[src/rtl/random_lfsr_bank.sv]
// random_lfsr_bank: bank of Fibonacci LFSR cells with warm-up,
// seed reload and a bounded req/valid draw port (rejection sampling).
// Ports:
//   clock, resetn      rising-edge clock, sync active-low reset
//   seeds, seed_load   per-cell seeds, reload + restart warm-up
//   enable             free-run stepping while idle
//   req                draw request, taken only while idle
//   busy               state is not IDLE
//   data, data_valid   drawn value (held), one-cycle update pulse
//   timeout            fallback value used, pulses with data_valid
module random_lfsr_bank #(
  parameter int CHANNELS  = 8,
  parameter int LFSR_W    = 8,
  parameter int WARMUP    = 16,
  parameter int LIMIT     = 256,
  parameter int MAX_TRIES = 15
) (
  input  logic                       clock,
  input  logic                       resetn,
  input  logic [CHANNELS*LFSR_W-1:0] seeds,
  input  logic                       seed_load,
  input  logic                       enable,
  input  logic                       req,
  output logic                       busy,
  output logic [CHANNELS-1:0]        data,
  output logic                       data_valid,
  output logic                       timeout
);

  if (LFSR_W != 8 && LFSR_W != 16 && LFSR_W != 32) begin : g_bad_w
    $error("random_lfsr_bank: LFSR_W must be 8, 16 or 32");
  end

  localparam logic [31:0] TAP32 =
    (LFSR_W == 8)  ? 32'h0000_00B8 :
    (LFSR_W == 16) ? 32'h0000_B400 :
                     32'h8020_0003;
  localparam logic [LFSR_W-1:0] TAPS = TAP32[LFSR_W-1:0];

  localparam int LB   = $clog2(LIMIT);
  localparam bit POW2 = (LIMIT == (1 << LB));

  localparam logic [CHANNELS:0] LIM_V = (CHANNELS+1)'(LIMIT);
  localparam logic [7:0] WARM_LAST = 8'(WARMUP - 1);
  localparam logic [7:0] TRY_LAST  = 8'(MAX_TRIES - 1);

  // Fallback mask: keep the low clog2(LIMIT) bits. For a
  // power-of-two LIMIT that is already in range; otherwise the
  // top kept bit is also dropped so the value is below LIMIT.
  function automatic logic [CHANNELS-1:0] fb_mask();
    logic [CHANNELS-1:0] m;
    m = '0;
    for (int b = 0; b < CHANNELS; b++) begin
      if (b < LB) m[b] = 1'b1;
    end
    if (!POW2) m[LB-1] = 1'b0;
    return m;
  endfunction

  localparam logic [CHANNELS-1:0] FB_MASK = fb_mask();

  typedef enum logic [1:0] {
    S_WARM,
    S_IDLE,
    S_DRAW
  } state_e;

  typedef logic [CHANNELS-1:0][LFSR_W-1:0] cells_t;

  state_e              state_q, state_d;
  logic [7:0]          warm_q, warm_d;
  logic [7:0]          try_q, try_d;
  cells_t              cells_q, cells_d;
  cells_t              cells_step;
  cells_t              seed_sub;
  logic [CHANNELS-1:0] raw;
  logic [CHANNELS-1:0] data_q, data_d;
  logic                dv_q, dv_d;
  logic                to_q, to_d;
  logic                busy_q, busy_d;
  logic                in_range;

  // Zero seeds would lock a cell forever; swap in i+1.
  always_comb begin
    for (int i = 0; i < CHANNELS; i++) begin
      seed_sub[i] = seeds[i*LFSR_W +: LFSR_W];
      if (seed_sub[i] == '0) seed_sub[i] = LFSR_W'(i + 1);
    end
  end

  always_comb begin
    for (int i = 0; i < CHANNELS; i++) begin
      cells_step[i] = {cells_q[i][LFSR_W-2:0],
                       ^(cells_q[i] & TAPS)};
      raw[i] = cells_q[i][0];
    end
  end

  assign in_range = ({1'b0, raw} < LIM_V);

  always_comb begin
    state_d = state_q;
    warm_d  = warm_q;
    try_d   = try_q;
    cells_d = cells_q;
    data_d  = data_q;
    dv_d    = 1'b0;
    to_d    = 1'b0;
    if (seed_load) begin
      cells_d = seed_sub;
      state_d = S_WARM;
      warm_d  = '0;
      try_d   = '0;
    end else begin
      unique case (state_q)
        S_WARM: begin
          cells_d = cells_step;
          if (warm_q == WARM_LAST) begin
            state_d = S_IDLE;
            warm_d  = '0;
          end else begin
            warm_d = warm_q + 8'd1;
          end
        end
        S_IDLE: begin
          if (enable) cells_d = cells_step;
          if (req) begin
            state_d = S_DRAW;
            try_d   = '0;
          end
        end
        S_DRAW: begin
          cells_d = cells_step;
          if (in_range) begin
            data_d  = raw;
            dv_d    = 1'b1;
            state_d = S_IDLE;
          end else if (try_q == TRY_LAST) begin
            data_d  = raw & FB_MASK;
            dv_d    = 1'b1;
            to_d    = 1'b1;
            state_d = S_IDLE;
          end else begin
            try_d = try_q + 8'd1;
          end
        end
        default: begin
          state_d = S_WARM;
          warm_d  = '0;
          try_d   = '0;
        end
      endcase
    end
    busy_d = (state_d != S_IDLE);
  end

  always_ff @(posedge clock) begin
    if (!resetn) begin
      state_q <= S_WARM;
      warm_q  <= '0;
      try_q   <= '0;
      cells_q <= seed_sub;
      data_q  <= '0;
      dv_q    <= 1'b0;
      to_q    <= 1'b0;
      busy_q  <= 1'b1;
    end else begin
      state_q <= state_d;
      warm_q  <= warm_d;
      try_q   <= try_d;
      cells_q <= cells_d;
      data_q  <= data_d;
      dv_q    <= dv_d;
      to_q    <= to_d;
      busy_q  <= busy_d;
    end
  end

  assign busy       = busy_q;
  assign data       = data_q;
  assign data_valid = dv_q;
  assign timeout    = to_q;

endmodule

[config.mk]
export PLATFORM = ihp-sg13g2
export DESIGN_NAME = random_lfsr_bank
export DESIGN_NICKNAME = d
export VERILOG_FILES = /design/src/rtl/random_lfsr_bank.sv
export SDC_FILE = /design/constraint.sdc
export NUM_CORES = 1
export LEC_CHECK = 0
export ABC_AREA = 1
export BUFFER_PORTS_ARGS = -buffer_cell sg13g2_buf_4
export CORE_MARGIN = 24
export CORE_UTILIZATION = 40
export DETAILED_ROUTE_END_ITERATION = 12
export PLACE_DENSITY = 0.68
export SYNTH_ARGS = -nofsm -noshare
export SYNTH_HDL_FRONTEND = slang
export SYNTH_SLANG_ARGS = --single-unit
export TNS_END_PERCENT = 10
[constraint.sdc]
create_clock -name clock -period 1.9 [get_ports clock]
set_input_delay 0.19 -clock clock [delete_from_list [all_inputs] [get_ports clock]]
set_output_delay 0.19 -clock clock [all_outputs]
set_load 0.05 [all_outputs]
After elaboration in Yosys (flattened, before gate mapping)
Cells that the tools add are included.
{"block": "word_totals", "inputBits": 69, "ff_bits": 84, "out_inout_bits": 11, "elab_cells": 63}
{"block": "classes", "eq_ne": 6, "addsub": 1, "bitwise_logic": 2, "mux": 19, "reduce_logical": 22}
{"cell": "2-to-1 mux 64 bit", "count": 3}
{"cell": "one-hot mux 64 bit (2 select lines)", "count": 1}
{"cell": "2-to-1 mux 8 bit", "count": 9}
{"cell": "zero test 8 bit", "count": 8}
{"cell": "XOR reduction 8 bit", "count": 8}
{"cell": "one-hot mux 8 bit (2 select lines)", "count": 1}
{"cell": "adder 8 x 1 -> 8 bit, second input constant", "count": 1}
{"cell": "equality test 8 x 4 -> 1 bit, second input constant", "count": 1}
{"cell": "2-to-1 mux 2 bit", "count": 3}
{"cell": "one-hot mux 2 bit (3 select lines)", "count": 1}
{"cell": "OR reduction 2 bit", "count": 3}
{"cell": "inequality test 4 x 2 -> 1 bit, second input constant", "count": 1}
{"cell": "inequality test 4 bit, second input constant", "count": 1}
{"cell": "AND reduction 2 bit", "count": 2}
{"cell": "equality test 2 x 1 -> 1 bit, second input constant", "count": 1}
{"cell": "equality test 2 bit, second input constant", "count": 1}
{"cell": "zero test 2 bit", "count": 1}
{"cell": "inequality test 2 x 1 -> 1 bit, second input constant", "count": 1}
{"cell": "NOT 1 bit", "count": 2}
{"cell": "2-to-1 mux 1 bit", "count": 1}

Depth between registers and ports, before layout
Gate-level depths: netlist (run 1).
{"block": "logic_depth", "ltp_word": 5, "ltp_mapped": 9, "ltp_nobuf": 7}

Worst setup path after synthesis (run 1)
Ideal clock, no wire load.
{"block": "synth_timing", "path_type": "input-to-reg", "from": "in resetn", "to": "reg cells_q[38] (netlist name)", "path_buffers": 3, "required_time_ns": 1.781, "cell_stages": 9, "arrival_ns": 0.796, "path_slack_ns": 0.985, "setup_time_ns": 0.119, "path_cell_list": "buf_8 -> inv_2 -> nor2_2 -> inv_2 -> nor2_2 -> buf_8 -> buf_4 -> nand2_1 -> nand3_1"}
{"block": "synth_between", "elab_chain_len": 2, "elab_cells_between_ends": 4, "classes_between": "2 x eq/ne; 1 x mux; 1 x reduce/logical"}
{"item": "from (decl)", "line": "19", "source": "input logic resetn,"}
{"item": "inequality test 4 bit (no source line) or inequality test 4 x 2 -> 1 bit (tied branches)"}
{"item": "AND reduction 2 bit (no source line)"}
{"item": "to (signal assigned)", "line": "162", "source": "cells_q <= seed_sub;"}
{"item": "to (signal assigned)", "line": "171", "source": "cells_q <= cells_d;"}
{"item": "to (decl)", "line": "73", "source": "cells_t cells_q, cells_d;"}
Several ways; a longest one is shown, not always the timed one.
A chain may end at the register's enable or synchronous reset.

Worst setup path after layout (run 1)
{"block": "layout_timing", "from": "in resetn", "to": "reg cells_q[7] (netlist name)"}
The elaborated chain is that of the path after synthesis.

==> flow_summary.json, run 1 <==
{
  "setup_ws_ns": 0.4409,
  "hold_path_startpoint": "seeds[59]",
  "clk_latency_ns": 0.34,
  "gp_congestion": 0.5159,
  "cp_common_cell": "buf_1",
  "clockBufferDepth": 2,
  "worst_ep_required_time_ns": 2.10,
  "rsz0062_at_grt": "no",
  "cts_hold_buf": 0,
  "outcome": "complete, but fails checks",
  "drv_fanout": 1,
  "firstDrtPassIters": 4,
  "grt_overflow": 0,
  "finalCriticalPeriod_ns": 1.459,
  "vias": 3570,
  "post-route-period-util_pct": 76.80,
  "worstSetupStartpoint": "resetn",
  "slowest_stage": "dlygate4sd3_1",
  "hold_viol": 0,
  "violations": "max-fanout violations",
  "ys_seq_area_share_pct": 54.48,
  "synthCells": 450,
  "cts-htree-levels": 4,
  "end_kind": "flip-flop",
  "path_cells": "dlygate4sd3_1 -> buf_4 -> inv_2 -> nor2_2 -> inv_2 -> buf_1 -> buf_1 -> buf_1 -> buf_1 -> a22oi_1 -> o21ai_1",
  "cp.depth": 11,
  "cts_resized": 0,
  "antenna_cells": 0,
  "hold_path_class": "primary input to flip-flop",
  "antenna_found_initial": 0,
  "crit_fanout": 6,
  "cap_violations": 0,
  "drive_above_1_share_pct": 15.95,
  "drv_slew": 0,
  "leakage_uw": 0.5910,
  "pre_cts_ws_ns": 0.4977,
  "numCtsBuffers": 17,
  "dieArea_um2": 34390,
  "first_global_vias": 3704,
  "r2r_cells": 9,
  "crit_path_start_kind": "primary input",
  "final_cells": 652,
  "first_iter_violations": 167,
  "cts_tree": "built",
  "wl_metal2_um": 7959,
  "rows": 35,
  "cts.sinks": 84,
  "tightestPinTransition_ns": 0.3095,
  "ys_ff_latch": 84,
  "max-vdd-ir-drop_mv": 5.097,
  "core_um2": 18160,
  "area_growth_pct": 27.57,
  "wl_per_cell_um": 22.98,
  "setup_viol": 0,
  "clock_skew_ns": 0.006366,
  "ant_nets": 0,
  "die_y_um": 185.4,
  "layout.nets": 711,
  "ys_types": 29,
  "viasPerCell": 5.475,
  "ys.warnings.count": 1,
  "path_delay_family": "buffers and inverters",
  "cts_setup_buffers": 0,
  "grt_pass1_wl_um": 23360,
  "io_buffers": 78,
  "cp.arrival_ns": 1.66,
  "wirelength_um": 14980,
  "nWellTaps": 0,
  "grt_max_degree": 17,
  "chipWidth_um": 185.4,
  "start_util_pct": 41.60,
  "synth-main-ff-cell": "dfrbpq_1",
  "cellPowerDensity_nw_per_um2": 412.0,
  "slew_headroom_pct": 87.66,
  "routed-wl-metal3_um": 6683,
  "grt.total_usage_pct": 5.992,
  "fin_tns_setup_ns": 0,
  "synth.cell_area_um2": 7555,
  "wl_metal4_um": 338,
  "r2r_start": "state_q[1]",
  "drc": 0,
  "clk_pin_slew_ns": 0.03,
  "dpl.cell_count": 621,
  "hold_depth": 3,
  "clock-root-buffer": "buf_4",
  "hold-worst-slack_ns": 0.04943,
  "critPathMaxStageDelay_ns": 0.35,
  "crit_type": "primary input to flip-flop",
  "ios": 80,
  "synth_area_per_cell_um2": 16.79,
  "place_hpwl_um": 12110,
  "fillers": 1023,
  "max_freq_mhz": 685.3,
  "critical_path_buf_inv_count": 8
}
[power breakdown]
group | internal (µW) | switching (µW)
combinational | 155 | 151
clock | 654 | 458
sequential | 2490 | 59.0
[final cells by class]
cell class | instances | area, µm² | share of cell area, %
timing repair buffer | 114 | 1413 | 14.66
inverter | 48 | 279.4 | 2.899
multi-input combinational | 292 | 2756 | 28.60
sequential | 84 | 4115 | 42.70
clock buffer | 17 | 391.9 | 4.066
tie | 85 | 616.9 | 6.401
clock inverter | 12 | 65.32 | 0.6777
[per-stage QoR]
stage          cell area [µm²]  utilization, %  power [µW]
6_report                  9638           53.07        3971
5_1_grt                   9638           53.07        4119
4_1_cts                   9605           52.89        3999
3_5_place_dp              9148           50.37        2876
3_3_place_gp              9148           50.37        2867
2_1_floorplan             8158               -        2742
[synth_stat cells, types with 3 or more instances]
cell type	number	area [µm²]
dfrbpq_1	84	4115
xor2_1	6	87.09
buf_1	3	21.77
nand3_1	17	154.2
and2_1	5	45.36
inv_1	44	239.5
buf_8	10	235.9
o21ai_1	58	526.2
buf_4	6	87.09
xnor2_1	17	246.8
buf_2	5	45.36
inv_2	3	21.77
nand2_1	75	544.3
nor3_1	9	81.65
a21oi_1	18	163.3
a22oi_1	47	509.9
nor2_1	15	108.9
nand4_1	3	32.66
nor4_1	12	130.6
[cell usage in the layout (no fill, tap or decap), drive strengths merged, types with 6 or more instances in the layout]
| cell type | instances |
|---|---|
| a22oi | 47 |
| dfrbpq | 84 |
| a21oi | 18 |
| buf | 129 |
| nor3 | 10 |
| nand2 | 76 |
| nor4 | 12 |
| tiehi | 84 |
| xnor2 | 17 |
| nand3 | 17 |
| nor2 | 17 |
| o21ai | 58 |
| xor2 | 6 |
| inv | 60 |
[metal layers]
metal,vias up,global-route usage [%],share of wire (%)
Metal3,72,9.785,45
Metal2,1578,14.71,53
Metal5,-,0,0
Metal4,0,0,2.3
Metal1,1920,-,-
[logic make-up after synthesis]
kind of cell | share of synthesized area (%)
compound gates | 16.26
xor+xnor | 4.420
buf+inv | 8.864
flops | 54.48
other cells | 0.1922
simple gates | 15.78
[sequential cells by signal, summed over array words and instances (netlist names)]
name and cells:
data_valid 1, state_q 2, warm_q 8, cells_q 64, busy 1, data 8
[path summary, 6_finish.rpt]
kind                                    end  slack, ns
worst min-delay path            cells_q[59]       0.05
worst max-delay path             cells_q[7]       0.44
worst min register to register      data[3]       0.29
worst max register to register  cells_q[37]       0.49
[worst min-delay path, cell delays in order]
cell and delay [ns]:
buf_4 0.06, a21oi_1 0.05, o21ai_1 0.05
(Power assumes the default switching activity.)
==> inputs of run 2 (changes only) <==
--- a/config.mk
+++ b/config.mk
@@ -10,7 +10,7 @@
 export CORE_MARGIN = 24
 export CORE_UTILIZATION = 40
 export DETAILED_ROUTE_END_ITERATION = 12
-export PLACE_DENSITY = 0.68
+export PLACE_DENSITY = 0.71
 export SYNTH_ARGS = -nofsm -noshare
 export SYNTH_HDL_FRONTEND = slang
 export SYNTH_SLANG_ARGS = --single-unit
==> constraint.sdc (replaced) <==
create_clock -name clock -period 1.19 [get_ports clock]
set_input_delay 0.119 -clock clock [delete_from_list [all_inputs] [get_ports clock]]
set_output_delay 0.119 -clock clock [all_outputs]
set_load 0.05 [all_outputs]
==> run 2 against run 1 <==
  * Routed wire length rose by 2.3%
  * First-iteration DRC count is 0.60% higher
  * Cell count increased by 8.0%
  * Design area is 9.1% higher
  * Total power rose by 62%
  * Largest cell class unchanged
  * The flow still finishes with violations (max-fanout violations)
==> flow_summary.json, run 2 (synthesis results as in run 1) <==
{
  "hold_path_class": "primary input to flip-flop",
  "layout.nets": 763,
  "internal_power_uw": 5361,
  "wl_per_cell_um": 21.77,
  "nWellTaps": 0,
  "crit_fanout": 8,
  "violations": "max-fanout violations",
  "io_buffers": 78,
  "first_iter_violations": 168,
  "area_growth_pct": 39.17,
  "cts.sinks": 84,
  "final_cell_mix": "84 x dfrbpq_1, 84 x tiehi, 82 x buf_4",
  "end_kind": "flip-flop",
  "clock-root-buffer": "buf_4",
  "tightestPinTransition_ns": 0.3360,
  "clk_latency_ns": 0.34,
  "largest-register": "cells_q",
  "grt_max_degree": 17,
  "dpl_cell_area_um2": 9243,
  "dpl.cell_count": 626,
  "ant_nets": 0,
  "cts_tree": "built",
  "ios": 80,
  "largest_reg_flops": 64,
  "die_y_um": 185.4,
  "cellPowerDensity_nw_per_um2": 612.6,
  "final_cells": 704,
  "slew_headroom_pct": 86.60,
  "grt.total_usage_pct": 6.164,
  "cts-htree-levels": 4,
  "clock_skew_ns": 0.006148,
  "finalCriticalPeriod_ns": 1.091,
  "crit_type": "primary input to flip-flop",
  "wirelength_um": 15330,
  "drive_above_1_share_pct": 16.62,
  "grt_overflow": 0,
  "crit_path_start_kind": "primary input",
  "fin_tns_setup_ns": 0,
  "worst_ep_required_time_ns": 1.40,
  "max-vdd-ir-drop_mv": 5.548,
  "power_frac_comb_pct": 9.2,
  "drv_fanout": 1,
  "clockBufferDepth": 2,
  "setup_viol": 0,
  "gp_congestion": 0.5387,
  "viasPerCell": 5.278,
  "first_global_vias": 3834,
  "firstDrtPassIters": 4,
  "start_util_pct": 41.60,
  "clk_pin_slew_ns": 0.03,
  "cap_violations": 0,
  "post-route-period-util_pct": 91.71,
  "antenna_cells": 0,
  "cp.arrival_ns": 1.30,
  "swShare_pct": 16.75,
  "antenna_found_initial": 0,
  "grt_pass1_wl_um": 24060,
  "rows": 35,
  "dieArea_um2": 34390,
  "seqPwrFrac_pct": 63.2,
  "core_um2": 18160,
  "vias": 3716,
  "drc": 0,
  "switching_power_uw": 1079,
  "power.clock.fraction_pct": 27.6,
  "outcome": "complete, but fails checks",
  "postLayoutCellArea_um2": 10510,
  "drv_slew": 0,
  "max_freq_mhz": 916.3,
  "leakage_uw": 0.5568,
  "hold_viol": 0,
  "numCtsBuffers": 17,
  "place_hpwl_um": 11980,
  "chipWidth_um": 185.4,
  "rsz0062_at_grt": "no"
}
-- run 2: changes by cell type in the layout (fill, tap and decap cells not counted) --
cell | before | now
dlygate4sd3_1 | 2 | 49
buf_1 | 33 | 26
buf_2 | 1 | 8
buf_4 | 79 | 82
buf_8 | 16 | 18
a21oi_1 | 18 | 17
a21oi_2 | 0 | 1
-- run 2: final timing paths --
check / to / depth (start not counted) / slack, ns / from
min reg2reg: data[4] / 2 / 0.29 / data[4]
max: cells_q[18] / 10 / 0.1 / resetn
min: cells_q[60] / 3 / 0.01 / seeds[60]
max reg2reg: cells_q[30] / 8 / 0.13 / state_q[1]
-- run 2: metal layers --
metal / vias up / global-route usage [%] / routed length (µm)
Metal1: 2025 / - / -
Metal2: 1623 / 15.03 / 8122
Metal3: 68 / 10.15 / 6899
Metal4: 0 / 0 / 305
Metal5: - / 0 / 0
-- run 2: critical path, stage by stage --
cell and delay, ns:
dlygate4sd3_1 0.35, buf_4 0.09, inv_2 0.04, nor2_2 0.09
inv_2 0.07, nor2_2 0.07, buf_4 0.13, buf_1 0.17
a22oi_1 0.10, o21ai_1 0.06
-- run 2: final cells by class --
class	instances	area, µm²
fill	953	7648
tie	85	616.9
sequential	84	4115
inverter	48	279.4
timing repair buffer	166	2284
multi-input combinational	292	2762
clock inverter	12	65.32
clock buffer	17	391.9
-- run 2: power groups by stage --
stage | sequential (µW) | combinational, µW | clock, µW
2_1_floorplan | 4080 | 302 | 0
3_3_place_gp | 4110 | 472 | 0
3_5_place_dp | 4110 | 478 | 0
4_1_cts | 4080 | 575 | 1820
5_1_grt | 4090 | 655 | 1930
6_report | 4070 | 591 | 1780
-- run 2: stage by stage --
step | hold WS, ns | utilization (%) | setup WS, ns | total power [µW]
2_1_floorplan | 0.2179 | - | 0.3013 | 4378
3_3_place_gp | 0.2789 | 50.89 | 0.1025 | 4577
3_5_place_dp | 0.2851 | 50.89 | 0.06781 | 4590
4_1_cts | 0.0003078 | 57.45 | 0.04306 | 6474
5_1_grt | 0.0005773 | 57.89 | 0.01357 | 6679
6_report | 0.01275 | 57.89 | 0.09863 | 6441
-- run 2: repair_timing --
action / CTS / global route
hold buffers: 45 / 4
setup buffers: 0 / 0
endpoints found under the hold margin: 46 / 4
gates resized for setup: 0 / 6
endpoints found under the setup margin: 0 / 16
==> inputs of run 3 (changes only) <==
--- a/config.mk
+++ b/config.mk
@@ -5,12 +5,11 @@
 export SDC_FILE = /design/constraint.sdc
 export NUM_CORES = 1
 export LEC_CHECK = 0
-export ABC_AREA = 1
 export BUFFER_PORTS_ARGS = -buffer_cell sg13g2_buf_4
 export CORE_MARGIN = 24
 export CORE_UTILIZATION = 40
 export DETAILED_ROUTE_END_ITERATION = 12
-export PLACE_DENSITY = 0.71
+export PLACE_DENSITY = 0.7
 export SYNTH_ARGS = -nofsm -noshare
 export SYNTH_HDL_FRONTEND = slang
 export SYNTH_SLANG_ARGS = --single-unit
==> run 3 against run 2 <==
  * The flow still finishes with violations (max-fanout violations)
  * Critical path type unchanged
  * Maximum frequency shrank 0.49%
  * Die area grew 7.2%
  * Cell count shrank 12%
  * Clock skew grew 0.0030 ns
  * Largest power group unchanged
==> flow_summary.json, run 3 <==
{
  "outcome": "complete, but fails checks",
  "violations": "max-fanout violations",
  "ys_types": 30,
  "rows": 37,
  "grt_overflow": 0,
  "grt_max_degree": 17,
  "gp_congestion": 0.5121,
  "grt.total_usage_pct": 5.931,
  "place_hpwl_um": 12670,
  "worstSetupStartpoint": "resetn",
  "max_freq_mhz": 911.8,
  "synthMuxAreaShare_pct": 22.54,
  "tightestPinTransition_ns": 0.2647,
  "viasPerCell": 5.400,
  "dieArea_um2": 36850,
  "max-vdd-ir-drop_mv": 22.69,
  "cts-htree-levels": 4,
  "antenna_cells": 0,
  "numCtsBuffers": 17,
  "firstDrtPassIters": 4,
  "setup_viol": 0,
  "final_common_cell": "mux2_1",
  "wirelength_um": 15760,
  "first_iter_violations": 122,
  "ys_seq_area_share_pct": 49.63,
  "cts_tree": "built",
  "slowest_stage": "dlygate4sd3_1",
  "critPathMaxStageDelay_ns": 0.35,
  "hold_path_startpoint": "seeds[46]",
  "drv_fanout": 1,
  "cp.arrival_ns": 1.27,
  "drc": 0,
  "antenna_found_initial": 0,
  "wl_per_cell_um": 25.42,
  "cts_setup_buffers": 0,
  "wl_metal4_um": 92,
  "drv_slew": 0,
  "hold_path_class": "primary input to flip-flop",
  "finalCriticalPeriod_ns": 1.097,
  "worst_ep_required_time_ns": 1.36,
  "synth.cell_area_um2": 8292,
  "post-route-period-util_pct": 92.16,
  "rsz0062_at_grt": "no",
  "synthCells": 406,
  "crit_type": "primary input to flip-flop",
  "chipWidth_um": 192.0,
  "fin_tns_setup_ns": 0,
  "synth-main-ff-cell": "dfrbpq_1",
  "routed-wl-metal3_um": 6571,
  "leakage_uw": 0.6400,
  "drive_above_1_share_pct": 18.06,
  "cellPowerDensity_nw_per_um2": 689.8,
  "ys.warnings.count": 1,
  "start_util_pct": 41.31,
  "cap_violations": 0,
  "ys_ff_latch": 84,
  "synthSimpleGateAreaFrac_pct": 13.09,
  "io_buffers": 78,
  "clockBufferDepth": 2,
  "ant_nets": 0,
  "cts.sinks": 84,
  "largest-register": "cells_q",
  "synth_xor_area_share_pct": 4.202,
  "synth_top_area_share_pct": 49.63,
  "netlist_top_cells_count": "103 x mux2_1, 84 x dfrbpq_1, 22 x o21ai_1, 20 x and2_1, 19 x nor2_1",
  "synth_most_common_cell": "mux2_1",
  "first_global_vias": 3652,
  "synth_area_per_cell_um2": 20.42,
  "clock_skew_ns": 0.009181,
  "cp_common_cell": "buf_2",
  "pre_cts_ws_ns": 0.09841,
  "setup_ws_ns": 0.09330,
  "die_y_um": 192.0,
  "clock-root-buffer": "buf_8",
  "hold_viol": 0,
  "ios": 80,
  "crit_fanout": 8,
  "wl_metal2_um": 9096,
  "synth-compound-area-share_pct": 5.728,
  "vias": 3348,
  "crit_path_start_kind": "primary input",
  "final_cell_mix": "103 x mux2_1, 84 x dfrbpq_1, 84 x tiehi",
  "r2r_start": "state_q[1]",
  "path_cells": "dlygate4sd3_1 -> buf_4 -> nor2b_1 -> buf_2 -> buf_2 -> buf_1 -> nor2_1 -> a22oi_1",
  "clk_latency_ns": 0.30,
  "grt_pass1_wl_um": 24290,
  "regToRegSetupSlack_ns": 0.11,
  "core_um2": 20070,
  "synth_comb_area_leader": "multiplexers",
  "yosysTopAreaCell": "dfrbpq_1",
  "slew_headroom_pct": 89.44,
  "nWellTaps": 0,
  "largest_reg_flops": 64,
  "layout.nets": 679,
  "end_kind": "flip-flop",
  "clk_pin_slew_ns": 0.03,
  "synthTopCellsByArea": "dfrbpq_1 50%, mux2_1 23%, xnor2_1 3.0%",
  "area_growth_pct": 33.65
}
[run 3: timing repair]
| action | in CTS | in global routing |
|---|---|---|
| setup endpoints to repair | 0 | 1 |
| endpoints found under the hold margin | 8 | 6 |
| gates resized for setup | 0 | 1 |
| hold buffers | 8 | 6 |
[run 3: report_power, final]
part           internal [µW]  switching, µW  total (µW)
combinational            392            234         626
sequential              3980           87.2        4060
clock                   2040            914        2950
[run 3: logic make-up after synthesis]
logic type | count (synthesis)
AOI/OAI and AO/OA | 48
xor gates and xnor gates | 24
buffers and inverters | 34
DFF | 84
muxes | 103
other | 2
and+or+nand+nor | 111
[run 3: through the flow]
stage | cells | hold slack, ns | util (%) | total power, µW | cell area [µm²]
after floorplan | 489 | 0.2220 | - | 4445 | 8894
after global placement | 577 | 0.2857 | 50.00 | 4672 | 10040
after detailed placement | 577 | 0.2867 | 50.00 | 4687 | 10040
after CTS | 614 | 0.001316 | 54.71 | 7682 | 10980
after global routing | 620 | 0.0002386 | 55.21 | 7874 | 11080
final | 620 | 0.01739 | 55.21 | 7644 | 11080
[run 3: metal layers]
layer	part of all wire (%)	global-route usage (%)	vias up
Metal5	0	0	-
Metal4	0.58	0	0
Metal3	42	9.130	25
Metal2	58	15.27	1459
Metal1	-	-	1864
[run 3: final cells by class]
class | count | area, µm²
fillers | 1099 | 8990
flip-flops and latches | 84 | 4115
multi-input cells | 286 | 3778
repair buffers | 131 | 1731
clock buffers | 17 | 749.3
tie cells | 85 | 616.9
clock inverters | 12 | 65.32
inverters | 5 | 27.22
[run 3: final timing paths]
kind                                    end  depth (start not counted)
worst max-delay path            cells_q[50]                          8
worst min-delay path            cells_q[46]                          2
worst max register to register  cells_q[38]                          5
worst min register to register  cells_q[32]                          2
[run 3: worst max-delay path, delay by kind of cell]
| kind | cells | cell delay, ns |
|---|---|---|
| and+or+nand+nor | 2 | 0.19 |
| buffers and inverters | 5 | 0.89 |
| AOI/OAI and AO/OA | 1 | 0.08 |
